**src/rtl/accel_dmem_responder_pkg.sv**
```systemverilog
// Shared definitions for the accelerator DMEM responder: register map,
// FSM state encodings and datapath widths.
package accel_pkg;

  localparam logic [2:0] REG_CTRL    = 3'd0;
  localparam logic [2:0] REG_STATUS  = 3'd1;
  localparam logic [2:0] REG_SRC     = 3'd2;
  localparam logic [2:0] REG_LEN     = 3'd3;
  localparam logic [2:0] REG_ACC_LO  = 3'd4;
  localparam logic [2:0] REG_ACC_HI  = 3'd5;
  localparam logic [2:0] REG_SCRATCH = 3'd6;
  localparam logic [2:0] REG_ID      = 3'd7;

  localparam int LINE_WORDS = 16;
  localparam int WORD_W     = 16;
  localparam int ACC_W      = 32;
  localparam int SUM_W      = 20;

  localparam logic [7:0] LEN_MAX = 8'd128;

  typedef enum logic [1:0] {
    B_IDLE    = 2'd0,
    B_ACT     = 2'd1,
    B_DONE    = 2'd2,
    B_WAITLOW = 2'd3
  } bus_state_t;

  typedef enum logic [1:0] {
    J_IDLE  = 2'd0,
    J_ISSUE = 2'd1,
    J_DRAIN = 2'd2
  } job_state_t;

  // A line count never exceeds the size of DMEM port B.
  function automatic logic [7:0] clamp_len(input logic [7:0] v);
    return (v > LEN_MAX) ? LEN_MAX : v;
  endfunction

endpackage

```
**src/rtl/accel_dmem_responder_if.sv**
```systemverilog
// CPU accelerator bus bundle; the CPU side is the master, the responder the slave.
interface accel_dmem_responder_if;
  logic        bus_en;
  logic        bus_start;
  logic        bus_wr;
  logic [2:0]  bus_regaddr;
  logic [15:0] bus_wdata;
  logic [15:0] bus_rdata;
  logic        bus_rdata_oe;
  logic        bus_done;

  modport master (
    output bus_en, bus_start, bus_wr, bus_regaddr, bus_wdata,
    input  bus_rdata, bus_rdata_oe, bus_done
  );

  modport slave (
    input  bus_en, bus_start, bus_wr, bus_regaddr, bus_wdata,
    output bus_rdata, bus_rdata_oe, bus_done
  );
endinterface

```
**src/rtl/accel_dmem_responder_line_sum16.sv**
```systemverilog
// Combinational signed adder tree: sixteen 16-bit words of a DMEM line to a
// 20-bit sum. Each level grows by one bit so no level can overflow.
module line_sum16
  import accel_pkg::*;
(
  input  logic [LINE_WORDS*WORD_W-1:0] i_line,
  output logic [SUM_W-1:0]             o_sum
);

  logic [16:0] w_l1 [8];
  logic [17:0] w_l2 [4];
  logic [18:0] w_l3 [2];

  // Pairwise sign-extended additions, four levels deep.
  always_comb begin
    for (int i = 0; i < 8; i++) begin
      w_l1[i] = {i_line[32*i+15], i_line[32*i +: 16]}
              + {i_line[32*i+31], i_line[32*i+16 +: 16]};
    end
    for (int i = 0; i < 4; i++) begin
      w_l2[i] = {w_l1[2*i][16], w_l1[2*i]} + {w_l1[2*i+1][16], w_l1[2*i+1]};
    end
    for (int i = 0; i < 2; i++) begin
      w_l3[i] = {w_l2[2*i][17], w_l2[2*i]} + {w_l2[2*i+1][17], w_l2[2*i+1]};
    end
    o_sum = {w_l3[0][18], w_l3[0]} + {w_l3[1][18], w_l3[1]};
  end

endmodule

```
**src/rtl/accel_dmem_responder.sv**
```systemverilog
// Accelerator-side bus responder: 8-entry register file plus a job engine that
// streams DMEM port-B lines into a wrapping 32-bit signed accumulator.
module accel_dmem_responder
  import accel_pkg::*;
#(
  parameter int          RD_LAT = 2,
  parameter logic [15:0] ID_VAL = 16'hACC1
) (
  input  logic                          clk,
  input  logic                          rst,
  accel_dmem_responder_if.slave         bus,
  output logic                          dmem_rden,
  output logic [6:0]                    dmem_addr,
  input  logic [LINE_WORDS*WORD_W-1:0]  dmem_q
);

  bus_state_t        r_bstate, w_bnext;
  job_state_t        r_jstate, w_jnext;

  logic [2:0]        r_ra;
  logic              r_wr;
  logic [15:0]       r_wd;
  logic              r_launched;

  logic [6:0]        r_src;
  logic [7:0]        r_len;
  logic [15:0]       r_scratch;
  logic              r_busy;
  logic              r_sticky;
  logic [ACC_W-1:0]  r_acc;

  logic              r_rden;
  logic [6:0]        r_daddr;
  logic [7:0]        r_cnt;
  logic [RD_LAT-1:0] r_vld;
  logic [SUM_W-1:0]  r_s1;
  logic              r_s1_vld;

  logic              r_done;
  logic              r_oe;
  logic [15:0]       r_rdata;

  logic              w_cap;
  logic              w_launch;
  logic              w_access;
  logic              w_issue;
  logic              w_job_done;
  logic [15:0]       w_rmux;
  logic [SUM_W-1:0]  w_sum;

  assign bus.bus_done     = r_done;
  assign bus.bus_rdata_oe = r_oe;
  assign bus.bus_rdata    = r_rdata;
  assign dmem_rden        = r_rden;
  assign dmem_addr        = r_daddr;

  // A START is decoded straight from the bus so the first read issues next cycle.
  assign w_cap    = (r_bstate == B_IDLE) && bus.bus_en && bus.bus_start;
  assign w_launch = w_cap && !bus.bus_wr && (bus.bus_regaddr == REG_CTRL)
                    && bus.bus_wdata[0] && !r_busy;
  assign w_access = (r_bstate == B_ACT) && !(r_launched && r_busy);

  line_sum16 u_sum (
    .i_line (dmem_q),
    .o_sum  (w_sum)
  );

  // Bus FSM state register.
  always_ff @(posedge clk or posedge rst) begin
    if (rst) r_bstate <= B_IDLE;
    else     r_bstate <= w_bnext;
  end

  // Bus FSM next state.
  always_comb begin
    w_bnext = r_bstate;
    case (r_bstate)
      B_IDLE:    if (w_cap) w_bnext = B_ACT; else w_bnext = B_IDLE;
      B_ACT:     if (w_access) w_bnext = B_DONE; else w_bnext = B_ACT;
      B_DONE:    w_bnext = B_WAITLOW;
      B_WAITLOW: if (!bus.bus_start || !bus.bus_en) w_bnext = B_IDLE;
                 else w_bnext = B_WAITLOW;
      default:   w_bnext = B_IDLE;
    endcase
  end

  // Register read mux.
  always_comb begin
    w_rmux = 16'd0;
    case (r_ra)
      REG_CTRL:    w_rmux = 16'd0;
      REG_STATUS:  w_rmux = {14'd0, r_sticky, r_busy};
      REG_SRC:     w_rmux = {9'd0, r_src};
      REG_LEN:     w_rmux = {8'd0, r_len};
      REG_ACC_LO:  w_rmux = r_acc[15:0];
      REG_ACC_HI:  w_rmux = r_acc[31:16];
      REG_SCRATCH: w_rmux = r_scratch;
      REG_ID:      w_rmux = ID_VAL;
      default:     w_rmux = 16'd0;
    endcase
  end

  // Access capture, register writes and registered bus outputs.
  always_ff @(posedge clk or posedge rst) begin
    if (rst) begin
      r_ra       <= 3'd0;
      r_wr       <= 1'b0;
      r_wd       <= 16'd0;
      r_launched <= 1'b0;
      r_src      <= 7'd0;
      r_len      <= 8'd0;
      r_scratch  <= 16'd0;
      r_done     <= 1'b0;
      r_oe       <= 1'b0;
      r_rdata    <= 16'd0;
    end else begin
      if (w_cap) begin
        r_ra       <= bus.bus_regaddr;
        r_wr       <= bus.bus_wr;
        r_wd       <= bus.bus_wdata;
        r_launched <= w_launch;
      end
      if (w_access && !r_wr) begin
        case (r_ra)
          REG_SRC:     if (!r_busy) r_src <= r_wd[6:0];
          REG_LEN:     if (!r_busy) r_len <= clamp_len(r_wd[7:0]);
          REG_SCRATCH: r_scratch <= r_wd;
          default:     ;
        endcase
      end
      r_done  <= (w_bnext == B_DONE);
      r_oe    <= (w_bnext == B_DONE) && r_wr;
      r_rdata <= ((w_bnext == B_DONE) && r_wr) ? w_rmux : 16'd0;
    end
  end

  // Job FSM state register.
  always_ff @(posedge clk or posedge rst) begin
    if (rst) r_jstate <= J_IDLE;
    else     r_jstate <= w_jnext;
  end

  // Job FSM next state, read issue and completion decode.
  always_comb begin
    w_jnext    = r_jstate;
    w_issue    = 1'b0;
    w_job_done = 1'b0;
    case (r_jstate)
      J_IDLE: begin
        if (w_launch) begin
          w_issue = (r_len != 8'd0);
          w_jnext = (r_len != 8'd0) ? J_ISSUE : J_DRAIN;
        end else begin
          w_jnext = J_IDLE;
        end
      end
      J_ISSUE: begin
        if (r_cnt < r_len) w_issue = 1'b1;
        else               w_jnext = J_DRAIN;
      end
      J_DRAIN: begin
        // The S1->accumulator add still in flight lands on this same edge.
        if (!r_rden && (r_vld == '0)) begin
          w_job_done = 1'b1;
          w_jnext    = J_IDLE;
        end else begin
          w_jnext = J_DRAIN;
        end
      end
      default: w_jnext = J_IDLE;
    endcase
  end

  // Read issue, valid pipeline, line-sum stage and accumulator.
  always_ff @(posedge clk or posedge rst) begin
    if (rst) begin
      r_rden   <= 1'b0;
      r_daddr  <= 7'd0;
      r_cnt    <= 8'd0;
      r_vld    <= '0;
      r_s1     <= '0;
      r_s1_vld <= 1'b0;
      r_acc    <= '0;
      r_busy   <= 1'b0;
      r_sticky <= 1'b0;
    end else begin
      r_rden <= w_issue;
      if (w_launch) begin
        r_daddr <= r_src;
        r_cnt   <= (r_len != 8'd0) ? 8'd1 : 8'd0;
      end else if (w_issue) begin
        r_daddr <= r_daddr + 7'd1;
        r_cnt   <= r_cnt + 8'd1;
      end
      r_vld[0] <= r_rden;
      for (int k = 1; k < RD_LAT; k++) r_vld[k] <= r_vld[k-1];
      r_s1_vld <= r_vld[RD_LAT-1];
      if (r_vld[RD_LAT-1]) r_s1 <= w_sum;
      if (w_launch)      r_acc <= '0;
      else if (r_s1_vld) r_acc <= r_acc + {{(ACC_W-SUM_W){r_s1[SUM_W-1]}}, r_s1};
      if (w_launch) begin
        r_busy   <= 1'b1;
        r_sticky <= 1'b0;
      end else if (w_job_done) begin
        r_busy   <= 1'b0;
        r_sticky <= 1'b1;
      end
    end
  end

endmodule
```
**src/flat_wrapper.sv**
```systemverilog
// flat-port wrapper written by rule: the top's interface ports become plain ports
module accel_dmem_responder_flat import accel_pkg::*;
#(
  parameter int          RD_LAT = 2,
  parameter logic [15:0] ID_VAL = 16'hACC1
)
  (clk, rst, dmem_rden, dmem_addr, dmem_q, bus_bus_en, bus_bus_start, bus_bus_wr, bus_bus_regaddr, bus_bus_wdata, bus_bus_rdata, bus_bus_rdata_oe, bus_bus_done);
  accel_dmem_responder_if bus_i ();
  input  logic clk;
  input  logic rst;
  output logic dmem_rden;
  output logic [6:0] dmem_addr;
  input  logic [LINE_WORDS*WORD_W-1:0] dmem_q;
  input wire logic [$bits(bus_i.bus_en)-1:0] bus_bus_en;
  input wire logic [$bits(bus_i.bus_start)-1:0] bus_bus_start;
  input wire logic [$bits(bus_i.bus_wr)-1:0] bus_bus_wr;
  input wire logic [$bits(bus_i.bus_regaddr)-1:0] bus_bus_regaddr;
  input wire logic [$bits(bus_i.bus_wdata)-1:0] bus_bus_wdata;
  output wire logic [$bits(bus_i.bus_rdata)-1:0] bus_bus_rdata;
  output wire logic [$bits(bus_i.bus_rdata_oe)-1:0] bus_bus_rdata_oe;
  output wire logic [$bits(bus_i.bus_done)-1:0] bus_bus_done;
  assign bus_i.bus_en = bus_bus_en;
  assign bus_i.bus_start = bus_bus_start;
  assign bus_i.bus_wr = bus_bus_wr;
  assign bus_i.bus_regaddr = bus_bus_regaddr;
  assign bus_i.bus_wdata = bus_bus_wdata;
  assign bus_bus_rdata = bus_i.bus_rdata;
  assign bus_bus_rdata_oe = bus_i.bus_rdata_oe;
  assign bus_bus_done = bus_i.bus_done;
  accel_dmem_responder #(.RD_LAT(RD_LAT), .ID_VAL(ID_VAL)) u_core (.clk(clk), .rst(rst), .bus(bus_i), .dmem_rden(dmem_rden), .dmem_addr(dmem_addr), .dmem_q(dmem_q));
endmodule
```
**config.mk**
```make
export PLATFORM = asap7
export DESIGN_NAME = accel_dmem_responder_flat
export DESIGN_NICKNAME = d
export VERILOG_FILES = /design/src/rtl/accel_dmem_responder_pkg.sv /design/src/rtl/accel_dmem_responder_if.sv /design/src/rtl/accel_dmem_responder_line_sum16.sv /design/src/rtl/accel_dmem_responder.sv /design/src/flat_wrapper.sv
export SDC_FILE = /design/constraint.sdc
export NUM_CORES = 1
export LEC_CHECK = 0
export ABC_CLOCK_PERIOD_IN_PS = 2690
export BUFFER_PORTS_ARGS = -buffer_cell BUFx3_ASAP7_75t_R
export CAP_MARGIN = 20
export CORE_MARGIN = 2.5
export CORE_UTILIZATION = 50
export CORNER = TC
export DETAILED_ROUTE_END_ITERATION = 8
export PLACE_DENSITY = 0.72
export SETUP_SLACK_MARGIN = 40.0
export SYNTH_ARGS = -nofsm -noshare
export SYNTH_HDL_FRONTEND = slang
export SYNTH_SLANG_ARGS = --single-unit
```
**constraint.sdc**
```tcl
# times in ps, capacitances in fF
create_clock -name clk -period 2690 [get_ports clk]
set_input_delay 269 -clock clk [delete_from_list [all_inputs] [get_ports clk]]
set_output_delay 269 -clock clk [all_outputs]
set_load 3 [all_outputs]
```
==> summary.txt, run 1 <==
Critical path
  • Required time worst endpoint: roughly 2800 ps
  • CP Launch Type: input port
  • Crit. Startpoint: dmem_q[2]
  • Crit path DAT: 1225 ps
  • CP Class: input port to flip-flop
  • R2r setup slk: 2012 ps
  • Critical Path Most Common Cell: FAx1
  • Worst setup EP type: flip-flop
  • Worst path bufs/invs: 3
  • Delay-heaviest family, CP: adder cells
  • CP max stage cell: FAx1
  • RR Startpoint: u_core.r_s1[0]$_DFFE_PP0P_
  • Critical-path cell list: BUFx3 -> FAx1 -> FAx1 -> FAx1 -> INVx1 -> FAx1 -> FAx1 -> FAx1 -> OR4x1 -> INVx1 -> FAx1 -> MAJx2 -> OA221x2 -> OR5x1 -> AND4x1 -> AO32x1 -> MAJx2 -> MAJx2 -> MAJx2 -> MAJx2 -> MAJx2 -> XOR2x2 -> OA21x2
  • CP Max Fanout: 4
  • Worst R2R Path Depth: 20
  • Delay of the slowest cell on the worst path: 86 ps
  • Crit. path cell count: 23

STA
  • Slew Limit Fails: 0
  • Max Clock Freq: ~860 MHz
  • Setup_tns: 0 ps
  • Tmin final: 1165 ps
  • Final Hold Fails: 0
  • Worst slew pin tran: between 200 and 250 ps
  • Slew headroom: 22.6%
  • Period utilization: 43.3%
  • Final setup viols: 0
  • RSZ-0062 raised after global routing: false
  • Worst clock skew: ~6.0 ps

Logic synthesis
  • Synth top area cells: DFFASRHQNx1 28%, FAx1 23%, INVx1 7.6%
  • Synth area leader: DFFASRHQNx1
  • Post-synth ARST share: 100%
  • Syn_area_per_cell: between 0.1 and 0.15 um2
  • Synth cell types: 36
  • Top cell type's share of synthesized area: 27.8%
  • Cells after synthesis: roughly 1.5k
  • Synthesized flop and latch total: 147
  • Cell area after synthesis: 200 um2
  • Seq/Total Area, Yosys: 27.8%
  • Synth Flop Type: DFFASRHQNx1
  • Ys Warns: 1

Finish
  • Layout Utilization: 61.0%
  • Fillers: roughly 2.0k
  • Final nets: 2423
  • Fin cells: ~2.1k
  • N_diodes: 0
  • Area grow syn2layout: 19.7%
  • Share of layout cells above drive strength 1: 36.2%

Run
  • Max_cap viols: 0

Floorplan
  • Core area: 393 um2
  • Boundary Pins: 306
  • Initial Utilization: between 50% and 60%
  • Die area: 626 um2
  • Rows: 73
  • Die H: 25.0 um
  • Die extent in x: 25.0 um

CTS
  • Clk Latency, worst-skew pair: ~86 ps
  • Clk sinks: 147
  • CTS hold repair buffers: 0
  • H-tree Lvls: 4
  • Num CTS Buffers: 17
  • Resize count post-CTS: 0
  • Setup Buffers After CTS: 0
  • Root buf cell: BUFx4
  • CTS clk-pin slew, worst paths: 16 ps
  • CTS tree: done
  • Clock tree buffer depth: 2

Drt
  • Drc violations: 0
  • Wire per inst: 2.18 um
  • Violation count after the first detailed-routing iteration: 343
  • Final ANT Viol Nets: 0
  • Total Wirelength: between 4 and 5 mm
  • DR vias: 13.7k
  • Via-to-Cell Ratio: between 6 and 7
  • TritonRoute pass-1 iters: 4

Place
  • DP HPWL: 3.99 mm
  • Routability cong.: approximately 0.60
  • Post-Place Cells: 2043
  • IO buf count: 305

Global route
  • GRT Total Usage: 8.81%
  • Vias in the first global route: 13.7k
  • Grt ovf: 0
  • Largest net degree at the start of global routing: 84
  • First-pass GRT wire length: 7.11 mm

Min path
  • Worst min-delay path startpoint: u_core.r_vld[0]$_DFF_PP0_
  • Hold crit path type: flip-flop to flip-flop
  • Cell count of the worst hold path: 1

Outcome
  • Status: finished, final reports clean
==> state kept, by name, indices dropped and copies added (netlist names) <==
register,cells
u_core.r_vld,2
u_core.r_wr,1
u_core.bus.bus_rdata_oe,1
u_core.bus.bus_rdata,16
u_core.r_sticky,1
u_core.r_src,7
u_core.r_s1,20
u_core.dmem_rden,1
u_core.r_scratch,16
u_core.r_cnt,8
u_core.dmem_addr,7
u_core.r_launched,1
u_core.r_acc,32
u_core.r_wd,16
u_core.r_s1_vld,1
u_core.r_ra,3
u_core.r_len,8
u_core.r_busy,1
u_core.r_jstate,2
u_core.bus.bus_done,1
u_core.r_bstate,2
==> layer usage <==
layer	up-vias	global-route usage, %	routed length, um	part of all wire [%]
M6	0	0	0	0
M7	-	0	0	0
M2	7686	16.5	1280	28
M3	953	16.6	2090	46
M1	4896	-	-	-
M4	202	7.42	878	19
M5	0	3.18	272	6.0
==> kinds of logic (layout without fill, tap and decap cells) <==
| kind of cell | after synthesis | count (layout) | synth area share [%] |
|---|---|---|---|
| DFF | 147 | 147 | 27.8 |
| xor gates and xnor gates | 104 | 104 | 8.33 |
| AOI/OAI and AO/OA | 245 | 245 | 13.7 |
| buffers and inverters | 402 | 691 | 9.57 |
| and+or+nand+nor | 326 | 326 | 14.7 |
| adders and majority gates | 268 | 268 | 25.8 |
| other | 1 | 147 | 0.0218 |
==> cells in the final DEF, fill, tap and decap left out, drive strengths merged, types with 11 or more instances in the layout <==
master     count
INV          358
OR3           59
MAJ           41
NOR2          24
OA211         20
OA21          80
AO21          39
FA           227
BUF          331
OAI21         38
AND3          35
AOI21         29
OR2           23
DFFASRHQN    147
AND2          68
OR4           11
NAND2         79
XNOR2         77
XOR2          27
TIEHI        147
==> through the flow <==
step                      hold slack, ps  area, um2  setup slack [ps]
after detailed placement            52.3        234              1438
after floorplan                     50.7        207              1522
after CTS                           53.9        240              1522
after global placement              53.8        234              1448
final                               53.9        240              1525
after global routing                54.9        240              1495
==> area by class of cell <==
class	count	area [um2]	area share, %
multi-input cells	943	125	52.3
well taps	146	4.26	1.78
repair buffers	311	27.2	11.4
clock buffers	20	3.85	1.61
inverters	349	15.3	6.39
tie cells	147	6.43	2.68
clock inverters	11	1.57	0.657
flip-flops and latches	147	55.7	23.2
==> cells in the mapped netlist (20+ instances only) <==
cell	count
NAND2x1	79
AOI21x1	29
XOR2x2	27
INVx1	349
AND3x1	35
FAx1	227
OAI21x1	38
MAJx2	41
OR2x2	23
AO21x1	39
OA211x2	20
OA21x2	80
NOR2x1	24
XNOR2x2	77
AND2x2	68
BUFx2	52
OR3x1	59
DFFASRHQNx1	147
==> final timing paths <==
path,endpoint
max,u_core.r_s1[18]$_DFFE_PP0P_
min,u_core.r_vld[1]$_DFF_PP0_
max reg2reg,u_core.r_acc[31]$_DFFE_PP0P_
min reg2reg,u_core.r_vld[1]$_DFF_PP0_
max in group asynchronous,u_core.dmem_addr[0]$_DFFE_PP0P_
min in group asynchronous,u_core.r_s1[5]$_DFFE_PP0P_
Power of run 1 is not shown: default switching activity piles up to over one toggle a cycle in this logic, so the estimate is an artifact.
==> inputs of run 2 (changes only) <==
--- a/config.mk
+++ b/config.mk
@@ -5,14 +5,14 @@
 export SDC_FILE = /design/constraint.sdc
 export NUM_CORES = 1
 export LEC_CHECK = 0
-export ABC_CLOCK_PERIOD_IN_PS = 2690
+export ABC_CLOCK_PERIOD_IN_PS = 1020
 export BUFFER_PORTS_ARGS = -buffer_cell BUFx3_ASAP7_75t_R
 export CAP_MARGIN = 20
 export CORE_MARGIN = 2.5
 export CORE_UTILIZATION = 50
 export CORNER = TC
 export DETAILED_ROUTE_END_ITERATION = 8
-export PLACE_DENSITY = 0.72
+export PLACE_DENSITY = 0.75
 export SETUP_SLACK_MARGIN = 40.0
 export SYNTH_ARGS = -nofsm -noshare
 export SYNTH_HDL_FRONTEND = slang
==> constraint.sdc (replaced) <==
# times in ps, capacitances in fF
create_clock -name clk -period 1020 [get_ports clk]
set_input_delay 102 -clock clk [delete_from_list [all_inputs] [get_ports clk]]
set_output_delay 102 -clock clk [all_outputs]
set_load 3 [all_outputs]
==> run 2 against run 1 <==
Effect of this change: non-clock buffer count rose by 20; global-route usage barely moved; die area stayed put; clock skew grew 0.66 ps; via count up 0.86%; register-to-register slack lost 1700 ps; first-iteration DRC count up 10%; setup slack worse by 1500 ps; clock-buffer cell count shrank 2; critical path depth did not move.
==> summary.txt, run 2 (synthesis results as in run 1) <==
STA
  • Tmin final: 966 ps
  • Max Clock Freq: 1040 MHz
  • Final Hold Fails: 0
  • Hold WS: 34.7 ps
  • Period utilization: a little over nine tenths
  • Slew Limit Fails: 0
  • Worst clock skew: between 6 and 7 ps
  • Slew headroom: 26.5%
  • Final setup viols: 0
  • Worst slew pin tran: about 240 ps
  • Worst setup margin: 54.2 ps
  • Setup_tns: 0 ps
  • RSZ-0062 raised after global routing: true

CTS
  • Root buf cell: BUFx4
  • Clock tree buffer depth: 2
  • CTS clk-pin slew, worst paths: between 15 and 20 ps
  • CTS tree: done
  • Clk Latency, worst-skew pair: 86 ps
  • Clk sinks: 147
  • H-tree Lvls: 4
  • Num CTS Buffers: 17
  • CTS hold repair buffers: 0

Place
  • Routability cong.: 0.580
  • DP HPWL: between 4 and 5 mm
  • Placed cell area: 235 um2
  • Setup Slack @ Placement: -38.7 ps
  • IO buf count: 305

Critical path
  • Required time worst endpoint: around 1100 ps
  • Worst R2R Path Depth: 20
  • CP Class: input port to flip-flop
  • CP Max Fanout: 4
  • Worst setup EP type: flip-flop
  • Crit path DAT: 1027 ps
  • CP max stage cell: FAx1
  • Delay of the slowest cell on the worst path: approximately 80 ps
  • Delay-heaviest family, CP: adder cells
  • Critical Path Most Common Cell: FAx1
  • Worst path bufs/invs: 3
  • CP Launch Type: input port
  • Crit. path cell count: 23
  • Critical-path cell list: BUFx12f -> FAx1 -> FAx1 -> FAx1 -> INVx1 -> FAx1 -> FAx1 -> FAx1 -> OR4x1 -> INVx2 -> FAx1 -> MAJx2 -> OA221x2 -> OR5x1 -> AND4x1 -> AO32x1 -> MAJx2 -> MAJx2 -> MAJx2 -> MAJx2 -> MAJx2 -> XOR2x2 -> OA21x2

Global route
  • Largest net degree at the start of global routing: 80
  • Grt ovf: 0
  • GRT Total Usage: between 8 and 9%
  • First-pass GRT wire length: 7.13 mm
  • Vias in the first global route: 13.7k

Drt
  • DR vias: 13.9k
  • Wire per inst: 2.17 um
  • Final ANT Viol Nets: 0
  • Violation count after the first detailed-routing iteration: 378
  • Via-to-Cell Ratio: 6.61
  • Drc violations: 0
  • Total Wirelength: 4.55 mm
  • TritonRoute pass-1 iters: 4

Finish
  • Area grow syn2layout: 21.3%
  • Share of layout cells above drive strength 1: 37.0%
  • Commonest non-fill, non-tap cells in the layout: 345 x INVx1, 327 x BUFx3, 227 x FAx1
  • Largest Register: u_core.r_acc
  • Largest registers: u_core.r_acc: 32 flops, u_core.r_s1: 20 flops
  • Final nets: 2443
  • Max reg flops: 32
  • Final Cell Area: around 240 um2
  • Most common cell after layout, fill and taps aside: INVx1
  • N_diodes: 0

Floorplan
  • Core area: between 300 and 400 um2
  • Die extent in x: approximately 25 um
  • Boundary Pins: between 300 and 400
  • Die area: about 630 um2
  • Die H: between 20 and 30 um
  • Initial Utilization: roughly half
  • Rows: 73

Run
  • Max_cap viols: 0

Outcome
  • Status: finished, final reports clean

Min path
  • Hold crit path type: input port to async pin
-- run 2: timing repair --
item / CTS / global route
setup buffers: 0 / 13
setup endpoints to repair: 0 / 1
resized for setup: 0 / 8
-- run 2: cell type report --
| cell class | instances | area, um2 |
|---|---|---|
| Inverter | 349 | 15.4 |
| Clock buffer | 18 | 3.57 |
| Fill cell | 1969 | 150 |
| Multi-Input combinational cell | 943 | 125 |
| Tap cell | 146 | 4.26 |
| Clock inverter | 14 | 2.68 |
| Timing Repair Buffer | 331 | 29.6 |
| Tie cell | 147 | 6.43 |
| Sequential cell | 147 | 55.7 |
-- run 2: through the flow --
step	utilization, %	instances
finish	61.9	2095
global placement	59.8	2049
global route	61.9	2095
CTS	61.4	2081
detailed placement	59.8	2049
floorplan	-	1639
-- run 2: final timing paths --
check	startpoint	end	slack, ps
min	rst	u_core.r_s1[2]$_DFFE_PP0P_	35
min in group clk	bus_bus_wdata[8]	u_core.r_wd[8]$_DFFE_PP0P_	36
min reg2reg	u_core.r_vld[0]$_DFF_PP0_	u_core.r_vld[1]$_DFF_PP0_	54
max in group asynchronous	rst	u_core.dmem_addr[6]$_DFFE_PP0P_	779
max	dmem_q[162]	u_core.r_s1[18]$_DFFE_PP0P_	54
max reg2reg	u_core.r_s1[0]$_DFFE_PP0P_	u_core.r_acc[31]$_DFFE_PP0P_	341
-- run 2: worst reg2reg max path, stage by stage (launching register included) --
cell,delay (ps)
DFFASRHQNx1,74
OR2x2,35
INVx1,14
FAx1,26
MAJx2,36
MAJx2,30
OA21x2,27
INVx1,14
FAx1,25
MAJx2,36
MAJx2,30
AO21x1,25
AO221x1,33
OA21x2,31
OA211x2,39
OA22x2,32
OR4x1,42
OR5x1,50
NAND2x1,16
XNOR2x2,26
AND2x2,20
-- run 2: routing by layer --
metal	track usage, %	vias up	routed length [um]
M2	16.4	7738	1270
M6	0	0	0
M3	16.5	987	2080
M4	7.91	192	923
M5	3.15	2	270
M1	-	4936	-
M7	0	-	0
Power of run 2 is left out for the same reason.
==> inputs of run 3 (changes only) <==
--- a/config.mk
+++ b/config.mk
@@ -8,11 +8,13 @@
 export ABC_CLOCK_PERIOD_IN_PS = 1020
 export BUFFER_PORTS_ARGS = -buffer_cell BUFx3_ASAP7_75t_R
 export CAP_MARGIN = 20
+export CELL_PAD_IN_SITES_DETAIL_PLACEMENT = 1
+export CELL_PAD_IN_SITES_GLOBAL_PLACEMENT = 1
 export CORE_MARGIN = 2.5
-export CORE_UTILIZATION = 50
+export CORE_UTILIZATION = 41
 export CORNER = TC
 export DETAILED_ROUTE_END_ITERATION = 8
-export PLACE_DENSITY = 0.75
+export PLACE_DENSITY = 0.78
 export SETUP_SLACK_MARGIN = 40.0
 export SYNTH_ARGS = -nofsm -noshare
 export SYNTH_HDL_FRONTEND = slang
==> run 3 against run 2 <==
Effect of this change: fmax is 0.70% higher; sequential share of layout area is 0.060 points lower; clock skew is 1.8 ps higher; non-clock buffer count is 7 lower; final cell count is 0.43% higher; critical path type unchanged; utilization is 11 points lower.
==> summary.txt, run 3 (synthesis results as in run 1) <==
Outcome
  • Status: finished, final reports clean

Critical path
  • CP max stage cell: FAx1
  • CP Class: input port to flip-flop
  • Crit path DAT: between 1000 and 1500 ps
  • Required time worst endpoint: 1075 ps
  • Critical-path cell list: BUFx3 -> FAx1 -> FAx1 -> FAx1 -> INVx1 -> FAx1 -> FAx1 -> FAx1 -> OR4x1 -> INVx2 -> FAx1 -> MAJx2 -> OA221x2 -> OR5x1 -> AND4x1 -> AO32x1 -> MAJx2 -> MAJx2 -> MAJx2 -> MAJx2 -> MAJx2 -> XOR2x2 -> OA21x2
  • Worst setup EP type: flip-flop
  • CP Max Fanout: 4
  • Delay of the slowest cell on the worst path: 81 ps
  • Critical Path Most Common Cell: FAx1
  • CP Launch Type: input port

Global route
  • Largest net degree at the start of global routing: 86
  • GRT Total Usage: 8.25%
  • Grt ovf: 0
  • Vias in the first global route: 14.5k
  • First-pass GRT wire length: 7.76 mm

Place
  • IO buf count: 305
  • Placed cell area: 235 um2
  • Routability cong.: 0.572
  • DP HPWL: 4.37 mm

CTS
  • Root buf cell: BUFx8
  • Clk Latency, worst-skew pair: 82 ps
  • CTS tree: done
  • CTS clk-pin slew, worst paths: 14 ps
  • Num CTS Buffers: 17
  • H-tree Lvls: 4
  • Clock tree buffer depth: 2
  • Clk sinks: 147
  • CTS hold repair buffers: 0

STA
  • Worst slew pin tran: 257 ps
  • Slew Limit Fails: 0
  • Max Clock Freq: 1040 MHz
  • Period utilization: between 90 and 100%
  • Final setup viols: 0
  • Setup_tns: 0 ps
  • Final Hold Fails: 0
  • Slew headroom: 19.8%
  • Worst clock skew: approximately 8.4 ps
  • Tmin final: 959 ps
  • RSZ-0062 raised after global routing: true
  • Hold WS: between 40 and 50 ps

Floorplan
  • Core area: ~480 um2
  • Initial Utilization: 41.6%
  • Rows: 81
  • Die H: 27.1 um
  • Boundary Pins: 306
  • Die area: 734 um2
  • Die extent in x: about 27 um

Finish
  • Area grow syn2layout: 21.6%
  • Max reg flops: 32
  • Largest registers: u_core.r_acc: 32 flops, u_core.r_s1: 20 flops
  • Final Cell Area: 244 um2
  • Layout Utilization: 50.6%
  • Commonest non-fill, non-tap cells in the layout: 345 x INVx1, 324 x BUFx3, 227 x FAx1
  • Fillers: 3206
  • Final nets: 2436
  • N_diodes: 0
  • Largest Register: u_core.r_acc
  • Most common cell after layout, fill and taps aside: INVx1
  • Share of layout cells above drive strength 1: 36.8%

Min path
  • Hold crit path type: input port to flip-flop

Drt
  • Violation count after the first detailed-routing iteration: 321
  • Final ANT Viol Nets: 0
  • TritonRoute pass-1 iters: 4
  • Total Wirelength: 4.98 mm
  • DR vias: roughly 14k
  • Wire per inst: 2.37 um
  • Drc violations: 0
  • Via-to-Cell Ratio: between 6 and 7

Run
  • Max_cap viols: 0
run 3: final cells by class:
| class | instances | area, um2 | area share, % |
|---|---|---|---|
| Clock inverter | 11 | 1.75 | 0.718 |
| Tie cell | 147 | 6.43 | 2.64 |
| Multi-Input combinational cell | 943 | 125 | 51.5 |
| Sequential cell | 147 | 55.7 | 22.9 |
| Inverter | 349 | 15.4 | 6.30 |
| Clock buffer | 21 | 5.93 | 2.44 |
| Tap cell | 162 | 4.72 | 1.94 |
| Timing Repair Buffer | 324 | 28.3 | 11.6 |
run 3: routing by layer:
layer  GRT usage, %  vias to the layer above  routed length (um)
M1                -                     4923                   -
M2             15.1                     8029                1480
M3             16.0                      798                2350
M4             6.12                      203                 786
M5             3.54                        0                 359
M6                0                        0                   0
M7                0                        -                   0
run 3: metrics by stage:
stage	std cells	setup slack, ps
finish	2104	60.9
global route	2104	22.6
CTS	2100	40.2
detailed placement	2066	-40.6
global placement	2066	-25.1
floorplan	1639	36.9
run 3: worst max-delay path: cells and delay by family:
kind / cells / cell delay [ps]
fa+ha+maj: 13 / 617
simple gates: 3 / 116
compound gates: 3 / 91
buf+inv: 3 / 51
xor+xnor: 1 / 33
run 3: path summary, 6_finish.rpt:
check,start,endpoint,slack (ps),depth (start not counted)
worst max-delay path,dmem_q[162],u_core.r_s1[18]$_DFFE_PP0P_,61,23
worst max register to register,u_core.r_acc[0]$_DFFE_PP0P_,u_core.r_acc[31]$_DFFE_PP0P_,334,20
worst min register to register,u_core.r_vld[0]$_DFF_PP0_,u_core.r_vld[1]$_DFF_PP0_,53,1
max in group asynchronous,rst,u_core.r_s1[19]$_DFFE_PP0P_,752,3
min in group asynchronous,rst,u_core.r_wd[15]$_DFFE_PP0P_,46,2
worst min-delay path,bus_bus_wdata[1],u_core.r_wd[1]$_DFFE_PP0P_,45,2
run 3: timing repair:
action | 4_1_cts | 5_1_grt
setup buffers | 2 | 4
pin swaps | 9 | 16
endpoints found under the setup margin | 1 | 1
resized for setup | 0 | 1
gates cloned | 0 | 0
endpoints found under the hold margin | 0 | 0
Power of run 3 is left out for the same reason.
